### src/rtl/avalon_ram_pkg.sv
// Shared types and helpers for the Avalon-MM to word-RAM bridge.
// Holds the FSM state encoding, the default window base and the byte-lane merge.
package avalon_ram_pkg;

    localparam logic [31:0] DEFAULT_BASE_ADDR = 32'hBFC00000;

    typedef enum logic [2:0] {
        IDLE = 3'd0,
        RD   = 3'd1,
        CAP  = 3'd2,
        WR   = 3'd3,
        DONE = 3'd4
    } state_e;

    // Lanes with byteenable set take the new byte, the rest keep the old one.
    function automatic logic [31:0] merge_bytes(input logic [31:0] old_word,
                                                input logic [31:0] new_word,
                                                input logic [3:0]  be);
        logic [31:0] m;
        m = old_word;
        for (int i = 0; i < 4; i++) begin
            if (be[i]) m[8*i +: 8] = new_word[8*i +: 8];
        end
        return m;
    endfunction

endpackage

### src/rtl/byte_merge.sv
// Combinational byte-lane mux used to build the read-modify-write word.
import avalon_ram_pkg::*;

module byte_merge (
    input  logic [31:0] old_word,
    input  logic [31:0] new_word,
    input  logic [3:0]  be,
    output logic [31:0] merged
);

    assign merged = merge_bytes(old_word, new_word, be);

endmodule

### src/rtl/avalon_ram_bridge.sv
// Avalon-MM slave that maps a byte-addressed window onto a word-wide RAM,
// doing read-modify-write for partial writes. Optional bus_error: AVALON_RAM_BRIDGE_ERR_EN.
import avalon_ram_pkg::*;

module avalon_ram_bridge #(
    parameter logic [31:0] BASE_ADDR  = DEFAULT_BASE_ADDR,
    parameter int          WORDS_LOG2 = 10
) (
    input  logic        clk,
    input  logic        reset,
    input  logic [31:0] address,
    input  logic        read,
    input  logic        write,
    input  logic [3:0]  byteenable,
    input  logic [31:0] writedata,
    output logic [31:0] readdata,
    output logic        waitrequest,
`ifdef AVALON_RAM_BRIDGE_ERR_EN
    output logic        bus_error,
`endif
    output logic [31:0] ram_addr,
    output logic [31:0] ram_write_data,
    output logic        ram_wen,
    input  logic [31:0] ram_data_out,
    output logic [2:0]  state_dbg
);

    localparam logic [2:0] ST_IDLE = IDLE;
    localparam logic [2:0] ST_RD   = RD;
    localparam logic [2:0] ST_CAP  = CAP;
    localparam logic [2:0] ST_WR   = WR;
    localparam logic [2:0] ST_DONE = DONE;

    logic [2:0]            state;
    logic [WORDS_LOG2-1:0] idx_q;
    logic [3:0]            be_q;
    logic [31:0]           wdata_q;
    logic                  is_write_q;
    logic [29:0]           off_words;
    logic                  in_window;
    logic [31:0]           merged;

    // Window check uses the untruncated offset so the top word cannot alias.
    assign off_words = 30'((address - BASE_ADDR) >> 2);
    assign in_window = (address >= BASE_ADDR) && ((off_words >> WORDS_LOG2) == 30'd0);

    assign waitrequest = (state != ST_DONE);
    assign ram_wen     = (state == ST_WR);
    assign ram_addr    = {{(32-WORDS_LOG2){1'b0}}, idx_q};
    assign state_dbg   = state;

    byte_merge u_merge (
        .old_word (ram_data_out),
        .new_word (wdata_q),
        .be       (be_q),
        .merged   (merged)
    );

`ifdef AVALON_RAM_BRIDGE_ERR_EN
    logic err_q;

    always_ff @(posedge clk or negedge reset) begin
        if (!reset) begin
            err_q <= 1'b0;
        end else if (state == ST_IDLE && (read || write)) begin
            err_q <= !in_window || (read && write);
        end
    end

    assign bus_error = (state == ST_DONE) && err_q;
`endif

    always_ff @(posedge clk or negedge reset) begin
        if (!reset) begin
            state          <= ST_IDLE;
            idx_q          <= '0;
            be_q           <= '0;
            wdata_q        <= '0;
            is_write_q     <= 1'b0;
            readdata       <= '0;
            ram_write_data <= '0;
        end else begin
            case (state)
                ST_IDLE: begin
                    if (read || write) begin
                        idx_q      <= off_words[WORDS_LOG2-1:0];
                        be_q       <= byteenable;
                        wdata_q    <= writedata;
                        is_write_q <= write;
                        if (!in_window || (write && byteenable == 4'h0)) begin
                            state <= ST_DONE;
                            if (!write) readdata <= '0;
                        end else if (write && byteenable == 4'hF) begin
                            ram_write_data <= writedata;
                            state          <= ST_WR;
                        end else begin
                            state <= ST_RD;
                        end
                    end
                end
                ST_RD:   state <= ST_CAP;
                ST_CAP: begin
                    if (is_write_q) begin
                        ram_write_data <= merged;
                        state          <= ST_WR;
                    end else begin
                        readdata <= ram_data_out;
                        state    <= ST_DONE;
                    end
                end
                ST_WR:   state <= ST_DONE;
                ST_DONE: state <= ST_IDLE;
                default: state <= ST_IDLE;
            endcase
        end
    end

endmodule

### config.mk
export PLATFORM = asap7
export DESIGN_NAME = avalon_ram_bridge
export DESIGN_NICKNAME = d
export VERILOG_FILES = /design/src/rtl/avalon_ram_pkg.sv /design/src/rtl/byte_merge.sv /design/src/rtl/avalon_ram_bridge.sv
export SDC_FILE = /design/constraint.sdc
export NUM_CORES = 1
export LEC_CHECK = 0
export BUFFER_PORTS_ARGS = -buffer_cell BUFx2_ASAP7_75t_R
export CAP_MARGIN = 40
export CORE_ASPECT_RATIO = 0.6
export CORE_MARGIN = 2.5
export CORE_UTILIZATION = 30
export CORNER = TC
export CTS_BUF_LIST = BUFx4_ASAP7_75t_R BUFx8_ASAP7_75t_R
export CTS_CLUSTER_SIZE = 10
export DETAILED_ROUTE_END_ITERATION = 10
export PLACE_DENSITY = 0.49
export SLEW_MARGIN = 30
export SYNTH_ARGS = -nofsm -noshare
export SYNTH_HDL_FRONTEND = slang
export SYNTH_SLANG_ARGS = --single-unit
### constraint.sdc
# times in ps, capacitances in fF
create_clock -name clk -period 300 [get_ports clk]
set_input_delay 30 -clock clk [delete_from_list [all_inputs] [get_ports clk]]
set_output_delay 30 -clock clk [all_outputs]
set_load 1 [all_outputs]
==> impl_metrics.yaml, run 1 <==
run_status:
  status: "completed"
placed_design:
  dpl_cell_area_um2: 110
  dp_hpwl_um: 2130
  routabilityCongestion: 0.541
  portBuffers: 180
  pre_cts_ws_ps: 12.5
  dp.cells: 1036
sta:
  tightestPinTransition_ps: 155
  fin_ws_ps: 11.4
  period_minus_slack_ps: 289
  max_slew_margin_pct: 51.5
  skew_ps: 3.88
  finalSetupViolations: 0
  finalHoldViolations: 0
  fmax_ghz: 3.47
  period_share_pct: 96.2
  fin_setup_tns_ps: 0
  holdWs_ps: 5.39
  rsz0062_at_grt: "false"
  slew_violations: 0
clock_tree:
  clockBufferDepth: 2
  worstSkewPairLatency_ps: 63
  clk_pin_slew_ps: 14
  htreeDepth: 4
  numClockSinks: 114
  cts_tree: "built"
  cts_made_buffers: 17
  cts_root_buffer: "BUFx8"
critical_path:
  arrival_ps: 333
  cp.required_ps: 344
  crit_start: "state_dbg[1]"
  endpoint: "ram_write_data[26]"
  crit_path_end_kind: "register"
  timing.rr.start: "state_dbg[1]"
  rrSetupSlack_ps: 11
  reg2reg_to: "ram_write_data[26]"
  path_class: "reg -> reg"
  cp_max_fo: 9
  reg2reg_depth: 6
  crit_path_start_kind: "register"
pwr:
  cellLeakagePower_nw: 86.3
  p_per_area_nw_per_um2: 17000
  fin_total_pwr_mw: 2.03
  vdd_drop_max_v: 0.00505
drt:
  viasPerCell: 6.58
  drt_pass1_iterations: 4
  drt-total-wl_um: 2870
  post-route-drc-count: 0
  wire_per_inst_um: 2.52
  ant_nets: 0
  drt_iter0_markers: 112
  vias: 7497
floorplanning:
  dieArea_um2: 506
  chipWidth_um: 27.4
  die_h_um: 18.5
  rows: 49
  ios: 205
  start_util_pct: 30.6
  core_region_area_um2: 296
run:
  drv_cap: 0
min_path:
  hold_path.class: "in -> reg"
cells_and_area:
  antenna_cells: 0
  design_area_um2: 120
  final_cells: 1139
  nNetsFinal: 1135
  area_growth_pct: 32.5
  fin_util_pct: 40.5
  drive_above_1_share_pct: 38.3
  mostFrequentLayoutCells: "BUFx2 (253), DFFASRHQNx1 (114), TIEHIx1 (114), INVx1 (113), AO21x1 (81)"
  final_common_cell: "BUFx2"
yosys:
  syn_area_per_cell_um2: 0.136
  yosys_warnings: 1
  seq_area_frac_synth_pct: 47.7
  syn-cell-area_um2: 90.5
  syn_inst: 667
  postSynthRegisterBits: 114
  synth.distinct_cells: 27
grt:
  grt_pass1_wl_um: 4190
  grt_pass1_vias: 6908
  grt_max_degree: 83
  grt_overflow_total: 0
  grt_use_total_pct: 6.77
[where the power goes]
| part | internal, mW | switching, mW |
|---|---|---|
| Sequential | 0.602 | 0.0872 |
| Combinational | 0.435 | 0.474 |
| Clock | 0.257 | 0.178 |
| Total | 1.29 | 0.739 |
[flip-flops by register name, indices dropped and copies added (netlist names)]
name            flops
idx_q              10
is_write_q          1
wdata_q            32
readdata           32
be_q                4
ram_write_data     32
state_dbg           3
[critical path, cell delays in order (launching register included)]
cell and delay (ps):
DFFASRHQNx1 71, INVx2 22, AND4x1 45, OA22x2 43, BUFx3 34, OA211x2 30
AO22x2 21
[synthesized netlist by cell type]
master,count,share of area (%)
DFFASRHQNx1,114,48
INVx1,113,5.5
AO21x1,81,7.8
NOR2x1,75,7.2
BUFx2,63,5.1
OR4x1,36,4.1
OR3x1,35,3.4
OA211x2,34,4.4
OAI21x1,34,4.4
AO22x2,30,4.8
AND2x2,14,1.4
BUFx3,7,0.68
AND4x1,4,0.45
OR2x2,4,0.39
AND3x1,3,0.29
AO22x1,3,0.43
BUFx6f,3,0.48
NAND2x1,3,0.29
AND5x1,2,0.26
AOI21x1,2,0.26
INVx2,1,0.064
NAND2x2,1,0.16
OA21x2,1,0.11
OA22x2,1,0.16
OR5x1,1,0.13
TIEHIx1,1,0.048
TIELOx1,1,0.048
[kinds of logic after synthesis]
logic type,after synthesis,share of synthesized area [%]
flops,114,47.7
compound gates,186,22.4
other cells,2,0.0966
simple gates,178,18.0
buf+inv,187,11.8
[metal layers]
layer	vias up	wire length [um]	global-route usage, %
M1	2793	-	-
M2	4097	1160	14.8
M3	453	1180	11.6
M4	154	315	4.04
M5	0	204	3.08
M6	0	0	0
M7	-	0	0
[area by class of cell]
class	count	area, um^2
tie	136	5.95
clock inverter	6	0.365
timing repair buffer	284	22.0
sequential	114	43.2
inverter	114	5.00
tap	98	2.86
clock buffer	23	3.95
fill	1614	176
multi-input combinational	364	36.6
[what timing repair did]
item | in CTS | in global routing
hold buffers | 69 | 5
hold endpoints to repair | 86 | 5
gates resized for setup | 0 | 1
endpoints found under the setup margin | 0 | 7
setup buffers | 0 | 0
[worst min-delay path by stage]
stage | start | end | slack (ps) | cells after the start
finish | address[10] | idx_q[8] | 5 | 3
global route | address[11] | idx_q[9] | 0.2 | 3
detailed placement | reset | readdata[12] | 39 | 1
global placement | reset | readdata[12] | 40 | 1
CTS | ram_data_out[5] | readdata[5] | 0.003 | 4
floorplan | reset | be_q[0] | 9 | 0
(Power assumes the default switching activity.)
==> run 2, diff against run 1 <==
--- a/config.mk
+++ b/config.mk
@@ -14,7 +14,8 @@
 export CTS_BUF_LIST = BUFx4_ASAP7_75t_R BUFx8_ASAP7_75t_R
 export CTS_CLUSTER_SIZE = 10
 export DETAILED_ROUTE_END_ITERATION = 10
-export PLACE_DENSITY = 0.49
+export GPL_ROUTABILITY_DRIVEN = 0
+export PLACE_DENSITY = 0.51
 export SLEW_MARGIN = 30
 export SYNTH_ARGS = -nofsm -noshare
 export SYNTH_HDL_FRONTEND = slang
==> constraint.sdc (replaced) <==
# times in ps, capacitances in fF
create_clock -name clk -period 240 [get_ports clk]
set_input_delay 24 -clock clk [delete_from_list [all_inputs] [get_ports clk]]
set_output_delay 24 -clock clk [all_outputs]
set_load 1 [all_outputs]
==> run 2 against run 1 <==
- the flow now finishes with violations (setup timing)
- sequential power increased by 25%
- cell count increased by 6.6%
- sequential share of layout area decreased by 2.5 points
- maximum frequency increased by 4.0%
- count of clock-buffer cells in the layout decreased by 1
- clock skew increased by 0.10 ps
- critical endpoint is now ram_write_data[7]
- die area unchanged
- non-clock buffer count increased by 73
- critical path type unchanged
- routed wire length increased by 5.3%
- largest power group unchanged
- register-to-register slack got worse by 49 ps
==> impl_metrics.yaml, run 2 (synthesized netlist as in run 1, its figures left out) <==
grt:
  grt_pass1_vias: 7261
  grt_pass1_wl_um: 4330
  grt_overflow_total: 0
  grt_use_total_pct: 6.99
  grt_max_degree: 71
clock_tree:
  clockBufferDepth: 2
  cts_root_buffer: "BUFx8"
  worstSkewPairLatency_ps: 64
  cts_made_buffers: 17
  htreeDepth: 4
  numClockSinks: 114
  cts_tree: "built"
  clk_pin_slew_ps: 15
critical_path:
  arrival_ps: 322
  path_class: "reg -> reg"
  max_stage_delay_ps: 70
  cp_cell_sequence: "INVx2 > BUFx6f > OR2x2 > OA22x2 > OAI21x1 > BUFx6f > AO22x2"
  cp_max_fo: 20
  critPathBufInv: 3
  slowest_stage: "DFFASRHQNx1"
  crit_path_end_kind: "register"
  crit_path_frequent_cell: "BUFx6f"
  cp.required_ps: 285
  crit_path_start_kind: "register"
  crit_family: "compound AO/OA/AOI/OAI gates"
cells_and_area:
  final_common_cell: "BUFx2"
  mostFrequentLayoutCells: "BUFx2 (291), DFFASRHQNx1 (114), TIEHIx1 (114), INVx1 (113), AO21x1 (81)"
  antenna_cells: 0
  fin_util_pct: 43.5
  drive_above_1_share_pct: 42.8
  top_regs: "ram_write_data (32), readdata (32), wdata_q (32)"
  nNetsFinal: 1208
  final_cells: 1214
  area_growth_pct: 42.2
drt:
  wl_m3_um: 1280
  drt_iter0_markers: 142
  wl_m4_um: 344
  wire_per_inst_um: 2.49
  vias: 7942
  drt_pass1_iterations: 4
  ant_nets: 0
  viasPerCell: 6.54
  drt-total-wl_um: 3020
  post-route-drc-count: 0
  wl_m2_um: 1200
sta:
  slew_violations: 0
  fin_setup_tns_ps: -2084
  finalHoldViolations: 0
  max_slew_margin_pct: 48.6
  finalSetupViolations: 73
  tightestPinTransition_ps: 164
  skew_ps: 3.98
  fmax_ghz: 3.60
  rsz0062_at_grt: "true"
  fin_ws_ps: -37.5
  period_share_pct: 116
  period_minus_slack_ps: 278
placed_design:
  dp.cells: 1056
  portBuffers: 180
  dp_hpwl_um: 2180
run_status:
  violations: "setup timing"
  status: "finished, violations left"
run:
  drv_cap: 0
min_path:
  hold_path.class: "in -> reg"
floorplanning:
  chipWidth_um: 27.4
  start_util_pct: 30.6
  dieArea_um2: 506
  die_h_um: 18.5
  ios: 205
  rows: 49
  core_region_area_um2: 296
pwr:
  cellLeakagePower_nw: 98.6
  p_per_area_nw_per_um2: 21300
  vdd_drop_max_v: 0.00521
==> run 2: layout make-up <==
type	count	area, um^2
Tap cell	98	2.86
Inverter	114	5.00
Clock inverter	9	0.656
Clock buffer	22	3.85
Timing Repair Buffer	357	29.9
Multi-Input combinational cell	364	37.3
Sequential cell	114	43.2
Fill cell	1598	167
Tie cell	136	5.95
==> run 2: power breakdown <==
part           internal [mW]  total [mW]  switching, mW
Combinational          0.677        1.32          0.643
Sequential             0.752       0.864          0.112
Clock                  0.322       0.556          0.235
==> run 2: worst min-delay path, delay by kind of cell <==
family / cells / cell delay (ps)
compound gates: 1 / 8
buf+inv: 2 / 29
simple gates: 1 / 20
==> run 2: final timing paths <==
path	startpoint	endpoint	slack, ps	cells past startpoint
max	state_dbg[1]	ram_write_data[7]	-38	7
min	ram_data_out[10]	readdata[10]	5	4
max reg2reg	state_dbg[1]	ram_write_data[7]	-38	7
min reg2reg	readdata[28]	readdata[28]	56	1
max in group asynchronous	reset	is_write_q	175	4
min in group asynchronous	reset	readdata[17]	10	4
==> run 2: through the flow <==
step | setup slack, ps | hold WS (ps) | cell area, um^2 | power [mW]
6_report | -37.5 | 5.17 | 129 | 2.74
5_1_grt | -45.6 | 1.91 | 129 | 2.85
4_1_cts | -36.3 | 0.381 | 126 | 2.67
3_5_place_dp | -40.6 | 25.1 | 112 | 2.04
3_3_place_gp | -38.4 | 25.3 | 112 | 2.03
2_1_floorplan | -31.9 | 2.84 | 97.0 | 1.74
==> run 2: what timing repair did <==
item                                   4_1_cts  5_1_grt
endpoints found under the hold margin       89        2
hold buffers                               112        2
setup buffers                                2        4
gates cloned                                 3        6
setup endpoints to repair                   88       96
pin swaps                                    6       13
gates resized for setup                     26       28
==> run 2: metal layers <==
layer / track usage (%) / part of all wire, % / up-vias
M1: - / - / 2941
M2: 15.3 / 40 / 4342
M3: 12.2 / 42 / 509
M4: 3.97 / 11 / 150
M5: 3.09 / 6.5 / 0
M6: 0 / 0 / 0
M7: 0 / 0 / -
==> run 3, diff against run 2 <==
--- a/config.mk
+++ b/config.mk
@@ -15,6 +15,7 @@
 export CTS_CLUSTER_SIZE = 10
 export DETAILED_ROUTE_END_ITERATION = 10
 export GPL_ROUTABILITY_DRIVEN = 0
+export GPL_TIMING_DRIVEN = 0
 export PLACE_DENSITY = 0.51
 export SLEW_MARGIN = 30
 export SYNTH_ARGS = -nofsm -noshare
==> run 3 against run 2 <==
- the flow still finishes with violations (setup timing)
- clock skew is 0.53 ps lower
- routed wire length is 2.9% higher
- via count is 1.8% higher
- critical path depth stayed put
==> impl_metrics.yaml, run 3 (synthesized netlist as in run 1, its figures left out) <==
drt:
  wire_per_inst_um: 2.47
  post-route-drc-count: 0
  ant_nets: 0
  drt_iter0_markers: 135
  viasPerCell: 6.43
  vias: 8086
  wl_m3_um: 1290
  drt-total-wl_um: 3110
  wl_m2_um: 1320
  drt_pass1_iterations: 4
  wl_m4_um: 298
cells_and_area:
  drive_above_1_share_pct: 48.1
  mostFrequentLayoutCells: "BUFx2 (329), DFFASRHQNx1 (114), TIEHIx1 (114), INVx1 (113), AO21x1 (81)"
  final_common_cell: "BUFx2"
  final_cells: 1257
  area_growth_pct: 51.5
  top_regs: "ram_write_data (32), readdata (32), wdata_q (32)"
  nNetsFinal: 1252
  antenna_cells: 0
placed_design:
  pre_cts_ws_ps: -98.3
  dp.cells: 1081
  dp_hpwl_um: 2320
  portBuffers: 180
clock_tree:
  clk_pin_slew_ps: 14
  htreeDepth: 4
  worstSkewPairLatency_ps: 63
  clockBufferDepth: 2
  cts_made_buffers: 17
  numClockSinks: 114
  cts_tree: "built"
  cts_root_buffer: "BUFx8"
pwr:
  fin_total_pwr_mw: 2.99
  clock_power_share_pct: 18.8
  p_comb_share_pct: 51.5
  p_per_area_nw_per_um2: 21800
  power_frac_seq_pct: 29.7
  vdd_drop_max_v: 0.00559
  intPower_mw: 1.91
  sw_frac_of_total_pct: 36.0
  cellLeakagePower_nw: 113
  p_sw_mw: 1.08
floorplanning:
  chipWidth_um: 27.4
  die_h_um: 18.5
  rows: 49
  start_util_pct: 30.6
  dieArea_um2: 506
  ios: 205
  core_region_area_um2: 296
critical_path:
  crit_family: "compound AO/OA/AOI/OAI gates"
  critPathBufInv: 3
  crit_path_start_kind: "register"
  max_stage_delay_ps: 70
  arrival_ps: 329
  crit_path_end_kind: "register"
  cp.required_ps: 284
  slowest_stage: "DFFASRHQNx1"
  cp_max_fo: 10
  path_class: "reg -> reg"
  cp_cell_sequence: "BUFx3 > AND4x2 > OA22x2 > BUFx6f > BUFx12f > OA211x2 > AO22x2"
sta:
  rsz0062_at_grt: "true"
  finalSetupViolations: 108
  period_share_pct: 119
  fin_ws_ps: -45.0
  skew_ps: 3.45
  fmax_ghz: 3.51
  max_slew_margin_pct: 44.5
  tightestPinTransition_ps: 178
  slew_violations: 0
  period_minus_slack_ps: 285
  finalHoldViolations: 0
grt:
  grt_use_total_pct: 7.27
  grt_pass1_wl_um: 4500
  grt_overflow_total: 0
  grt_max_degree: 41
  grt_pass1_vias: 7469
min_path:
  hold_path.class: "in -> reg"
run:
  drv_cap: 0
run_status:
  status: "finished, violations left"
  violations: "setup timing"
-- run 3: cell count changes in the layout (fill, tap and decap cells not counted), moves of 5 or more --
cell     change
NOR2x2      +35
INVx3        -5
BUFx2       +38
BUFx3       -11
NOR2x1      -35
BUFx12f     +16
-- run 3: path summary, 6_finish.rpt --
check / start / to / slack [ps] / cells after the start
setup reg to reg: state_dbg[2] / ram_write_data[3] / -45 / 7
setup / recovery: state_dbg[2] / ram_write_data[3] / -45 / 7
min in group asynchronous: reset / wdata_q[18] / 11 / 4
hold / removal: ram_data_out[10] / readdata[10] / 4 / 4
hold reg to reg: readdata[16] / readdata[16] / 56 / 1
max in group asynchronous: reset / ram_write_data[3] / 145 / 4
-- run 3: layout make-up --
cell class | instances | area [um^2]
fill | 1620 | 159
sequential | 114 | 43.2
multi-input combinational | 365 | 39.5
timing repair buffer | 329 | 27.6
buffer | 71 | 8.51
tie | 136 | 5.95
inverter | 114 | 5.00
clock buffer | 25 | 4.23
tap | 98 | 2.86
clock inverter | 5 | 0.306
-- run 3: worst register-to-register path: stages, from the launching register on --
cell	delay [ps]
DFFASRHQNx1	70
BUFx3	26
AND4x2	43
OA22x2	36
BUFx6f	23
BUFx12f	19
OA211x2	28
AO22x2	21
-- run 3: power by group through the flow --
stage / Clock (mW) / Combinational [mW] / Sequential, mW
after floorplan: 0 / 0.879 / 0.859
after global placement: 0 / 1.18 / 0.869
after detailed placement: 0 / 1.19 / 0.869
after CTS: 0.572 / 1.53 / 0.887
after global routing: 0.589 / 1.61 / 0.896
final: 0.563 / 1.54 / 0.887
-- run 3: timing repair --
action,4_1_cts,5_1_grt
hold buffers,107,6
setup buffers,20,2
endpoints found under the hold margin,116,6
setup endpoints to repair,112,115
pin swaps,19,4
gates cloned,12,1
resized for setup,132,14
-- run 3: through the flow --
stage / hold slack, ps / setup TNS (ps) / utilization (%) / cell area, um^2
2_1_floorplan: 2.84 / -2828 / - / 97.0
3_3_place_gp: 50.4 / -7723 / 38.2 / 113
3_5_place_dp: 40.8 / -7580 / 38.5 / 114
4_1_cts: 0.00910 / -3758 / 46.1 / 136
5_1_grt: 0.534 / -3465 / 46.4 / 137
6_report: 3.58 / -2703 / 46.4 / 137
-- run 3: layer usage --
layer / vias up / share of wire, % / track usage [%]
M1: 3030 / - / -
M2: 4448 / 43 / 16.8
M3: 460 / 42 / 12.4
M4: 148 / 9.6 / 3.53
M5: 0 / 6.2 / 3.10
M6: 0 / 0 / 0
M7: - / 0 / 0
